$ cat src/rtl/bus_arbiter_pkg.sv
// Shared types and default constants for the CPU/DMA bus arbiter.
package bus_arbiter_pkg;

    typedef enum logic [1:0] {
        ST_CPU     = 2'd0,
        ST_HANDOFF = 2'd1,
        ST_DMA     = 2'd2,
        ST_RETURN  = 2'd3
    } arb_state_e;

    localparam int unsigned MAX_BURST_DEFAULT = 16;
    localparam int unsigned CPU_MIN_DEFAULT   = 4;
    localparam int unsigned CNT_W             = 8;

endpackage

$ cat src/rtl/bus_arbiter.sv
// Shares one memory bus between a CPU and a DMA engine: bounded DMA bursts,
// one-cycle handoff/return gaps and a guaranteed CPU window between bursts.
module bus_arbiter
    import bus_arbiter_pkg::*;
#(
    parameter int unsigned MAX_BURST = MAX_BURST_DEFAULT,
    parameter int unsigned CPU_MIN   = CPU_MIN_DEFAULT
) (
    input  logic        clk,
    input  logic        RST_N,
    input  logic [15:0] cpu_AD,
    input  logic [7:0]  cpu_DO,
    input  logic        cpu_WE,
    input  logic        dma_req,
    input  logic [15:0] dma_AD,
    input  logic [7:0]  dma_DO,
    input  logic        dma_WE,
    output logic        RDY,
    output logic        dma_gnt,
    output logic [15:0] mem_AD,
    output logic [7:0]  mem_DO,
    output logic        mem_WE
);

    localparam logic [CNT_W-1:0] BURST_LAST = CNT_W'(MAX_BURST - 1);
    localparam logic [CNT_W-1:0] COOL_LOAD  = CNT_W'(CPU_MIN);

    arb_state_e       state_q, state_d;
    logic [CNT_W-1:0] burst_q, burst_d;
    logic [CNT_W-1:0] cool_q,  cool_d;

    always_ff @(posedge clk or negedge RST_N) begin
        if (!RST_N) begin
            state_q <= ST_CPU;
            burst_q <= '0;
            cool_q  <= '0;
        end else begin
            state_q <= state_d;
            burst_q <= burst_d;
            cool_q  <= cool_d;
        end
    end

    always_comb begin
        state_d = state_q;
        burst_d = burst_q;
        cool_d  = cool_q;
        unique case (state_q)
            ST_CPU: begin
                if (cool_q != '0) begin
                    cool_d = cool_q - 1'b1;
                end
                // Cooldown expires in the cycle it decrements to zero, so a
                // reload of CPU_MIN grants exactly CPU_MIN CPU cycles (min one).
                if (dma_req && !cpu_WE && (cool_q <= CNT_W'(1))) begin
                    state_d = ST_HANDOFF;
                    burst_d = '0;
                end
            end
            ST_HANDOFF: begin
                state_d = ST_DMA;
                burst_d = '0;
            end
            ST_DMA: begin
                burst_d = burst_q + 1'b1;
                if (!dma_req || (burst_q == BURST_LAST)) begin
                    state_d = ST_RETURN;
                end
            end
            ST_RETURN: begin
                state_d = ST_CPU;
                cool_d  = COOL_LOAD;
            end
            default: begin
                state_d = ST_CPU;
            end
        endcase
    end

    // Handshake outputs depend on the state flops alone.
    assign RDY     = (state_q == ST_CPU);
    assign dma_gnt = (state_q == ST_DMA);

    always_comb begin
        mem_AD = cpu_AD;
        mem_DO = cpu_DO;
        mem_WE = 1'b0;
        unique case (state_q)
            ST_CPU: begin
                mem_WE = cpu_WE;
            end
            ST_DMA: begin
                mem_AD = dma_AD;
                mem_DO = dma_DO;
                mem_WE = dma_WE;
            end
            default: begin
                mem_WE = 1'b0;
            end
        endcase
    end

endmodule

$ cat config.mk
export PLATFORM = ihp-sg13g2
export DESIGN_NAME = bus_arbiter
export DESIGN_NICKNAME = d
export VERILOG_FILES = /design/src/rtl/bus_arbiter_pkg.sv /design/src/rtl/bus_arbiter.sv
export SDC_FILE = /design/constraint.sdc
export NUM_CORES = 1
export LEC_CHECK = 0
export BUFFER_PORTS_ARGS = -buffer_cell sg13g2_buf_1
export CAP_MARGIN = 20
export CORE_ASPECT_RATIO = 1.75
export CORE_MARGIN = 20
export CORE_UTILIZATION = 30
export DETAILED_ROUTE_END_ITERATION = 12
export GPL_ROUTABILITY_DRIVEN = 0
export HOLD_SLACK_MARGIN = 0.08
export PLACE_DENSITY_LB_ADDON = 0.12
export SLEW_MARGIN = 20
export SYNTH_ARGS = -nofsm -noshare
export SYNTH_HDL_FRONTEND = slang
export SYNTH_SLANG_ARGS = --single-unit
$ cat constraint.sdc
create_clock -name clk -period 1 [get_ports clk]
set_input_delay 0.05 -clock clk [delete_from_list [all_inputs] [get_ports clk]]
set_output_delay 0.05 -clock clk [all_outputs]
set_load 0.02 [all_outputs]
==> flow_summary_export.csv, run 1 <==
group,metric,value,unit
outcome,status,"completed",
logic_synthesis,synth.most_common_cell,"mux2_1",
global_route,grt_pass1_vias,1477,
clock_tree,cts_buffer_depth,2,
clock_tree,htreeDepth,2,
sta,tightest_slew,0.186,ns
logic_synthesis,syn_nets,208,
power,p_seq_share,30.3,%
logic_synthesis,postSynthCellCount,155,
worst_setup_path,setup.worst_path.start_class,"flop",
floorplanning,row_count,30,
power,swShare,34.0,%
global_route,grt_overflow,0,
floorplanning,die-width,107,microns
global_route,grt_max_degree,9,
clock_tree,ctsRootBufferMaster,"buf_4",
detailed_routing,drc_errors,0,
power,power.leakage,270,nW
floorplanning,ioPinCount,80,
clock_tree,cts_tree,"done",
sta,period_minus_slack,0.974,ns
logic_synthesis,synth_ff_type,"dfrbpq_1",
power,power_density,1150,nW/um^2
sta,hold_violations,0,
layout,drive_above_1_share,20.3,%
logic_synthesis,ys_top_cells_by_area,"dfrbpq_1 37%, mux2_1 18%, o21ai_1 7.2%",
power,switchingPower,1.44,mW
detailed_routing,avgViaCountPerCell,5.46,
layout,syn_to_final_growth,53.7,%
global_route,grt_pass1_wl,10900,microns
layout,multiInputGateArea,1390,sq um
sta,fmax,1030,MHz
worst_setup_path,max_stage_delay,0.22,ns
layout,regArea,889,sq um
layout,fill_cells,467,
power,internal-power,2.79,mW
sta,whs,0.111,ns
global_route,track_usage,6.33,%
placement,portBuffers,79,
layout,finalNetCount,329,
hold_path,hp-class,"in2async",
floorplanning,core-area,7620,sq um
sta,slew_headroom,92.6,%
logic_synthesis,syn_area_per_cell,15.4,sq um
sta,finalClockSkew,0.00558,ns
sta,final.period_utilization,97.4,%
logic_synthesis,ys_seq_area_share,36.9,%
worst_setup_path,crit_family,"simple AND/OR/NAND/NOR gates",
sta,setup_viol,0,
worst_setup_path,path_buf_inv,1,
clock_tree,path_clk_slew,0.04,ns
worst_setup_path,slowest_stage,"and4_1",
floorplanning,die-area,17000,sq um
logic_synthesis,synth_top_cell_by_area,"dfrbpq_1",
floorplanning,fp.dieH,158,microns
power,clkPwrFrac,8.7,%
worst_setup_path,crit_path_end_kind,"flop",
clock_tree,clock-sinks,18,
placement,post-dp-hpwl,6240,microns
logic_synthesis,syn_area,2390,sq um
sta,rsz0062_at_grt,"yes",
sta,drv_fanout,0,
logic_synthesis,synth_top_area_share,36.9,%
detailed_routing,vias,1508,
worst_setup_path,worstPathRequired,1.07,ns
worst_setup_path,crit_fanout,8,
logic_synthesis,ys_seq_elements,18,
detailed_routing,ant_nets,0,
sta,maxSlewViolCount,0,
power,pwr-share-comb,61.0,%
detailed_routing,drt_wl_total,7520,microns
sta,fin_setup_tns,0,ns
detailed_routing,wl_per_cell,27.2,microns
logic_synthesis,yosysUniqueCellTypes,27,
detailed_routing,dr.pass1.iters,4,
logic_synthesis,synthTopCellsByCount,"24 x mux2_1, 19 x o21ai_1, 18 x dfrbpq_1",
logic_synthesis,ys_warn_count,1,
clock_tree,clock_latency,0.19,ns
layout,n_antenna_cell,0,
floorplanning,taps,0,
run,maxCapViolCount,0,
worst_setup_path,critPathKind,"reg2reg",
global_route,antenna_found_initial,0,
worst_setup_path,worstPathArrival,1.05,ns
clock_tree,cts_buffers,5,
clock_tree,hold_buffers,0,
floorplanning,initial_utilization,31.4,%
detailed_routing,initialDrtViolationCount,68,
worst_setup_path,crit_path_cell_trace,"nor4_2, and4_1, buf_8, o21ai_1, a21o_1",
power,peakVddDrop,0.0110,V
==> metrics by stage <==
step                      instance area, sq um  util (%)  setup slack [ns]  instances  power, mW
final                                     3670      48.2            0.0262        276       4.23
after global routing                      3670      48.2           -0.0306        276       4.47
after CTS                                 3410      44.7            0.0105        273       3.87
after detailed placement                  3120      41.0          -0.00719        256       3.14
after global placement                    3120      41.0           -0.0354        256       3.15
after floorplan                           2390         -            0.0103        155       2.51
==> kinds of logic after synthesis <==
family                 count (synthesis)  share of synthesized area (%)
AO/OA/AOI/OAI                         35                           14.3
XOR/XNOR                               2                           1.21
buffers and inverters                 16                           5.47
flip-flops                            18                           36.9
multiplexers                          24                           18.2
AND/OR/NAND/NOR                       60                           23.8
==> worst paths after layout <==
path | slack, ns | cells after the start | startpoint | end
setup / recovery | 0.03 | 5 | cool_q[7] | burst_q[2]
hold / removal | 0.11 | 1 | RST_N | cool_q[0]
max in group asynchronous | 0.66 | 2 | RST_N | burst_q[3]
min in group clk | 0.12 | 4 | dma_req | state_q[0]
hold reg to reg | 0.30 | 1 | cool_q[7] | cool_q[7]
setup reg to reg | 0.03 | 5 | cool_q[7] | burst_q[2]
==> per-layer routing <==
layer,vias up,GRT usage (%),wire length (microns),share of wire (%)
Metal4,0,0,136,1.8
Metal3,22,7.36,2480,33
Metal2,671,19.4,4900,65
Metal5,-,0,0,0
Metal1,815,-,-,-
==> registers in the layout, summed over array words and instances (netlist names) <==
| signal | cells |
|---|---|
| burst_q | 8 |
| cool_q | 8 |
| state_q | 2 |
==> cells in the final DEF (no fill, tap or decap) <==
master	Yosys	final
a21o_1	6	6
and4_1	2	2
nand2b_1	1	1
nand3b_1	3	3
nand4_1	1	1
xnor2_1	1	1
nor2_1	8	8
mux2_1	24	24
buf_4	1	7
a21oi_1	8	8
inv_4	0	1
dfrbpq_1	18	14
dfrbpq_2	0	4
or4_1	1	1
nor4_1	3	2
nor2b_1	2	2
a22oi_1	2	2
buf_16	0	2
nor3_1	11	11
or2_1	6	6
buf_8	1	15
nand3_1	7	7
buf_1	3	81
xor2_1	1	1
nand2_1	12	12
inv_1	8	8
nand2_2	1	1
buf_2	3	22
o21ai_1	19	19
nor4_2	2	3
inv_2	0	1
==> power groups by stage <==
stage	Combinational (mW)	Sequential [mW]	Clock (mW)
final	2.58	1.28	0.369
after global placement	1.87	1.28	0
after CTS	2.22	1.27	0.378
after global routing	2.76	1.30	0.415
after detailed placement	1.86	1.28	0
after floorplan	1.25	1.27	0
==> final cells by class <==
| cell class | count | area share [%] |
|---|---|---|
| Multi-Input combinational cell | 121 | 37.8 |
| Clock inverter | 2 | 0.296 |
| Timing Repair Buffer | 122 | 34.3 |
| Sequential cell | 18 | 24.2 |
| Inverter | 8 | 1.38 |
| Clock buffer | 5 | 1.98 |
==> what timing repair did <==
action	CTS	global route
resized for setup	29	31
pin swaps	1	4
endpoints found under the setup margin	27	34
setup buffers	10	4
(Power assumes the default switching activity.)
==> inputs of run 2 (changes only) <==
- PLACE_DENSITY_LB_ADDON: 0.12 -> 0.08
==> flow_summary_export.csv, run 2 (synthesis gave the netlist of run 1 again) <==
group,metric,value,unit
global_route,grt_pass1_wl,10900,microns
layout,drive_above_1_share,22.5,%
clock_tree,path_clk_slew,0.04,ns
detailed_routing,avgViaCountPerCell,5.52,
layout,stdcell_count,276,
sta,fmax,1030,MHz
layout,fill_cells,469,
detailed_routing,dr.pass1.iters,4,
clock_tree,htreeDepth,2,
layout,finalNetCount,329,
worst_setup_path,worstPathRequired,0.95,ns
placement,dp.cells,257,
sta,whs,0.120,ns
sta,period_minus_slack,0.968,ns
global_route,antenna_found_initial,0,
power,power_density,1150,nW/um^2
floorplanning,initial_utilization,31.4,%
worst_setup_path,crit_path_end_kind,"output pin",
sta,tightest_slew,0.261,ns
sta,setup_viol,0,
sta,finalClockSkew,0.00433,ns
detailed_routing,initialDrtViolationCount,85,
global_route,grt_max_degree,9,
clock_tree,clock-sinks,18,
sta,maxSlewViolCount,0,
sta,final.period_utilization,96.8,%
power,peakVddDrop,0.00998,V
sta,slew_headroom,89.6,%
clock_tree,ctsRootBufferMaster,"buf_4",
sta,hold_violations,0,
floorplanning,fp.dieH,158,microns
sta,drv_fanout,0,
layout,syn_to_final_growth,57.8,%
worst_setup_path,setup.worst_path.start_class,"flop",
detailed_routing,drc_errors,0,
floorplanning,die-area,17000,sq um
detailed_routing,vias,1523,
sta,rsz0062_at_grt,"yes",
outcome,status,"completed",
detailed_routing,wl_per_cell,27.6,microns
layout,layout_common_cells,"80 x buf_1, 24 x mux2_1, 23 x buf_8",
floorplanning,die-width,107,microns
placement,portBuffers,79,
placement,post-dp-hpwl,6290,microns
worst_setup_path,crit_fanout,6,
clock_tree,cts_buffers,5,
layout,reg_top3,"burst_q (8), cool_q (8), state_q (2)",
detailed_routing,drt_wl_total,7610,microns
clock_tree,cts_tree,"done",
detailed_routing,ant_nets,0,
global_route,grt_overflow,0,
hold_path,hp-class,"in2async",
run,maxCapViolCount,0,
layout,final_common_cell,"buf_1",
layout,n_antenna_cell,0,
worst_setup_path,worstPathArrival,0.92,ns
global_route,grt_pass1_vias,1527,
floorplanning,taps,0,
sta,fin_setup_tns,0,ns
floorplanning,row_count,30,
power,power.leakage,266,nW
floorplanning,core-area,7620,sq um
worst_setup_path,critPathKind,"reg2out",
clock_tree,clock_latency,0.19,ns
floorplanning,ioPinCount,80,
power,total_power,4.32,mW
clock_tree,cts_buffer_depth,2,
global_route,track_usage,6.28,%
run 2: metrics by stage:
step           worst slack [ns]  utilization (%)  area [sq um]
2_1_floorplan            0.0103                -          2390
3_3_place_gp            -0.0554             41.7          3180
3_5_place_dp            -0.0303             41.7          3180
4_1_cts                -0.00863             44.9          3420
5_1_grt                 -0.0323             49.5          3770
6_report                 0.0322             49.5          3770
run 2: final timing paths:
path	slack (ns)	from	endpoint	cells after the start
max	0.03	state_q[1]	mem_AD[9]	5
min	0.12	RST_N	burst_q[3]	1
max reg2reg	0.04	cool_q[6]	burst_q[4]	5
min reg2reg	0.30	cool_q[7]	cool_q[7]	1
max in group asynchronous	0.55	RST_N	state_q[0]	2
min in group clk	0.14	dma_req	state_q[0]	4
run 2: routing by layer:
layer	global-route usage (%)	wire length (microns)	up-vias
Metal1	-	-	816
Metal4	0.0864	159	0
Metal5	0	0	-
Metal3	9.31	3360	23
Metal2	16.6	4090	684
run 2: what timing repair did:
| item | 4_1_cts | 5_1_grt |
|---|---|---|
| pin swaps | 3 | 5 |
| hold buffers | 0 | 0 |
| gates resized for setup | 27 | 40 |
| endpoints found under the setup margin | 29 | 35 |
| setup buffers | 5 | 7 |
run 2: final cells by class:
class	instances	area (sq um)	area share, %
sequential	18	891	23.6
timing repair buffer	122	1340	35.5
multi-input combinational	121	1410	37.3
clock inverter	2	10.9	0.289
clock buffer	5	72.6	1.92
inverter	8	50.8	1.35
run 2: critical path, stage by stage (launching register included):
cell and delay, ns:
dfrbpq_2 0.23, nand2_2 0.07, buf_8 0.10, buf_2 0.09, mux2_1 0.13, buf_2 0.10
run 2: where the power goes:
part | internal (mW) | switching [mW]
combinational | 1.47 | 1.19
sequential | 1.18 | 0.0983
clock | 0.190 | 0.192
total | 2.84 | 1.48
==> inputs of run 3 (changes only) <==
- ABC_AREA: not set -> 1
- REMOVE_ABC_BUFFERS: not set -> 1
==> flow_summary_export.csv, run 3 <==
group,metric,value,unit
worst_setup_path,rr_endpoint,"cool_q[0]",
layout,final_common_cell,"buf_1",
floorplanning,die-area,16400,sq um
clock_tree,cts_buffer_depth,2,
detailed_routing,dr.pass1.iters,4,
sta,setup_slack,-0.00431,ns
floorplanning,ioPinCount,80,
global_route,grt_overflow,0,
detailed_routing,wl_metal2,3960,microns
sta,final.period_utilization,100,%
global_route,grt_pass1_vias,1386,
worst_setup_path,worstPathArrival,0.95,ns
layout,fill_cells,472,
floorplanning,initial_utilization,31.8,%
clock_tree,cts_tree,"done",
floorplanning,die-width,106,microns
detailed_routing,avgViaCountPerCell,4.96,
logic_synthesis,synth_top_cell_by_area,"dfrbpq_1",
hold_path,hp-class,"in2reg",
detailed_routing,top_layer,"Metal4",
clock_tree,clock-sinks,18,
hold_path,min_from,"dma_req",
logic_synthesis,syn_area,2280,sq um
worst_setup_path,crit_path_cell_trace,"nor2b_2, buf_8, buf_16, mux2_1, buf_8",
global_route,grt_pass1_wl,9760,microns
detailed_routing,metal3_length,2670,microns
worst_setup_path,slowest_stage,"dfrbpq_1",
detailed_routing,initialDrtViolationCount,59,
sta,drv_fanout,0,
floorplanning,fp.dieH,155,microns
sta,slew_headroom,89.9,%
layout,finalNetCount,342,
placement,portBuffers,79,
worst_setup_path,worstPathRequired,0.95,ns
placement,post-dp-hpwl,5500,microns
logic_synthesis,yosysUniqueCellTypes,19,
clock_tree,path_clk_slew,0.04,ns
floorplanning,core-area,7160,sq um
logic_synthesis,synth_ff_type,"dfrbpq_1",
worst_setup_path,critPathKind,"reg2out",
layout,drive_above_1_share,21.8,%
floorplanning,row_count,29,
detailed_routing,vias,1432,
worst_setup_path,crit_top_cell,"buf_8",
worst_setup_path,crit_family,"buffers and inverters",
logic_synthesis,synth.most_common_cell,"nand2_1",
logic_synthesis,syn_area_per_cell,14.0,sq um
sta,whs,0.129,ns
worst_setup_path,crit_fanout,8,
worst_setup_path,rr_startpoint,"cool_q[1]",
run,maxCapViolCount,0,
worst_setup_path,max_stage_delay,0.19,ns
detailed_routing,drt_wl_total,6660,microns
worst_setup_path,path_buf_inv,3,
clock_tree,cts_buffers,5,
sta,maxSlewViolCount,0,
layout,syn_to_final_growth,55.1,%
global_route,antenna_found_initial,0,
logic_synthesis,ys_seq_area_share,38.7,%
power,power_density,1280,nW/um^2
worst_setup_path,r2r.worst_path.cells,8,
sta,rsz0062_at_grt,"yes",
sta,fin_setup_tns,-0.0118,ns
sta,setup_viol,4,
logic_synthesis,postSynthCellCount,163,
floorplanning,taps,0,
worst_setup_path,setup.worst_path.start_class,"flop",
global_route,track_usage,5.62,%
worst_setup_path,crit_path_end_kind,"output pin",
detailed_routing,wl_per_cell,23.0,microns
layout,n_antenna_cell,0,
layout,layout_common_cells,"80 x buf_1, 38 x nand2_1, 29 x buf_2",
sta,fmax,996,MHz
global_route,grt_max_degree,9,
hold_path,whs_endpoint,"state_q[0]",
hold_path,whs_path_depth,4,
power,power.leakage,241,nW
clock_tree,clock_latency,0.19,ns
detailed_routing,ant_nets,0,
clock_tree,ctsRootBufferMaster,"buf_4",
clock_tree,htreeDepth,2,
sta,finalClockSkew,0.00437,ns
logic_synthesis,ys_top_cells_by_area,"dfrbpq_1 39%, mux2_1 19%, nand2_1 15%",
sta,hold_violations,0,
detailed_routing,wl_metal4,26,microns
outcome,violations,"setup timing",
outcome,status,"complete, but fails checks",
worst_setup_path,r2r_slack,0.02,ns
sta,period_minus_slack,1.00,ns
logic_synthesis,ys_seq_elements,18,
logic_synthesis,ys_warn_count,1,
layout,reg_top3,"burst_q (8), cool_q (8), state_q (2)",
sta,tightest_slew,0.254,ns
logic_synthesis,synth_top_area_share,38.7,%
power,peakVddDrop,0.00880,V
logic_synthesis,synthTopCellsByCount,"47 x nand2_1, 24 x mux2_1, 18 x dfrbpq_1",
detailed_routing,drc_errors,0,
run 3: cell families (layout without fill, tap and decap cells):
family	after synthesis	count (layout)	share of synthesized area, %
compound gates	6	6	2.39
simple gates	90	90	31.8
flops	18	18	38.7
mux	24	24	19.1
buf+inv	21	147	5.41
xor+xnor	4	4	2.55
run 3: worst reg2reg max path, stage by stage, from the launching register on:
cell      delay [ns]
dfrbpq_2        0.19
nor2_2          0.07
nand3_1         0.15
nor2b_2         0.08
nand3_1         0.09
buf_4           0.10
nand2_2         0.10
nand2_2         0.07
nand2_2         0.03
run 3: area by class of cell:
class	instances	area, sq um	area share, %
clock buffer	5	72.6	2.05
timing repair buffer	123	1160	32.9
multi-input combinational	124	1310	37.1
sequential	18	887	25.1
clock inverter	2	10.9	0.308
inverter	17	92.5	2.62
run 3: how the worst max path moves through the flow:
stage | startpoint | end | slack [ns] | cells past startpoint
CTS | state_q[1] | mem_DO[3] | -0.01 | 5
floorplan | state_q[1] | mem_AD[0] | -0.69 | 2
finish | state_q[1] | mem_AD[10] | -0.004 | 5
detailed placement | cool_q[1] | cool_q[5] | 0.03 | 8
global placement | cool_q[1] | cool_q[5] | 0.04 | 8
global route | state_q[1] | mem_AD[10] | -0.07 | 5
run 3: layer usage:
layer   vias up  global-route usage, %
Metal5        -                      0
Metal4        0                      0
Metal3        9                   7.71
Metal2      624                   15.7
Metal1      799                      -
run 3: power breakdown:
part	internal [mW]	switching, mW
clock	0.190	0.183
sequential	1.31	0.0848
combinational	1.47	1.30
run 3: per-stage QoR:
stage               cell area, sq um  std cells  power, mW  setup slack [ns]  util, %
floorplan                       2250        159       2.75            -0.689        -
detailed placement              3120        270       3.64            0.0287     43.5
CTS                             3330        281       4.22           -0.0101     46.6
global route                    3530        289       4.82           -0.0718     49.4
finish                          3530        289       4.53          -0.00431     49.4
global placement                3120        270       3.64            0.0374     43.5
run 3: what timing repair did:
item / in CTS / in global routing
gates resized for setup: 31 / 25
setup buffers: 3 / 8
endpoints found under the setup margin: 22 / 40
hold buffers: 1 / 0
pin swaps: 0 / 2
endpoints found under the hold margin: 2 / 0
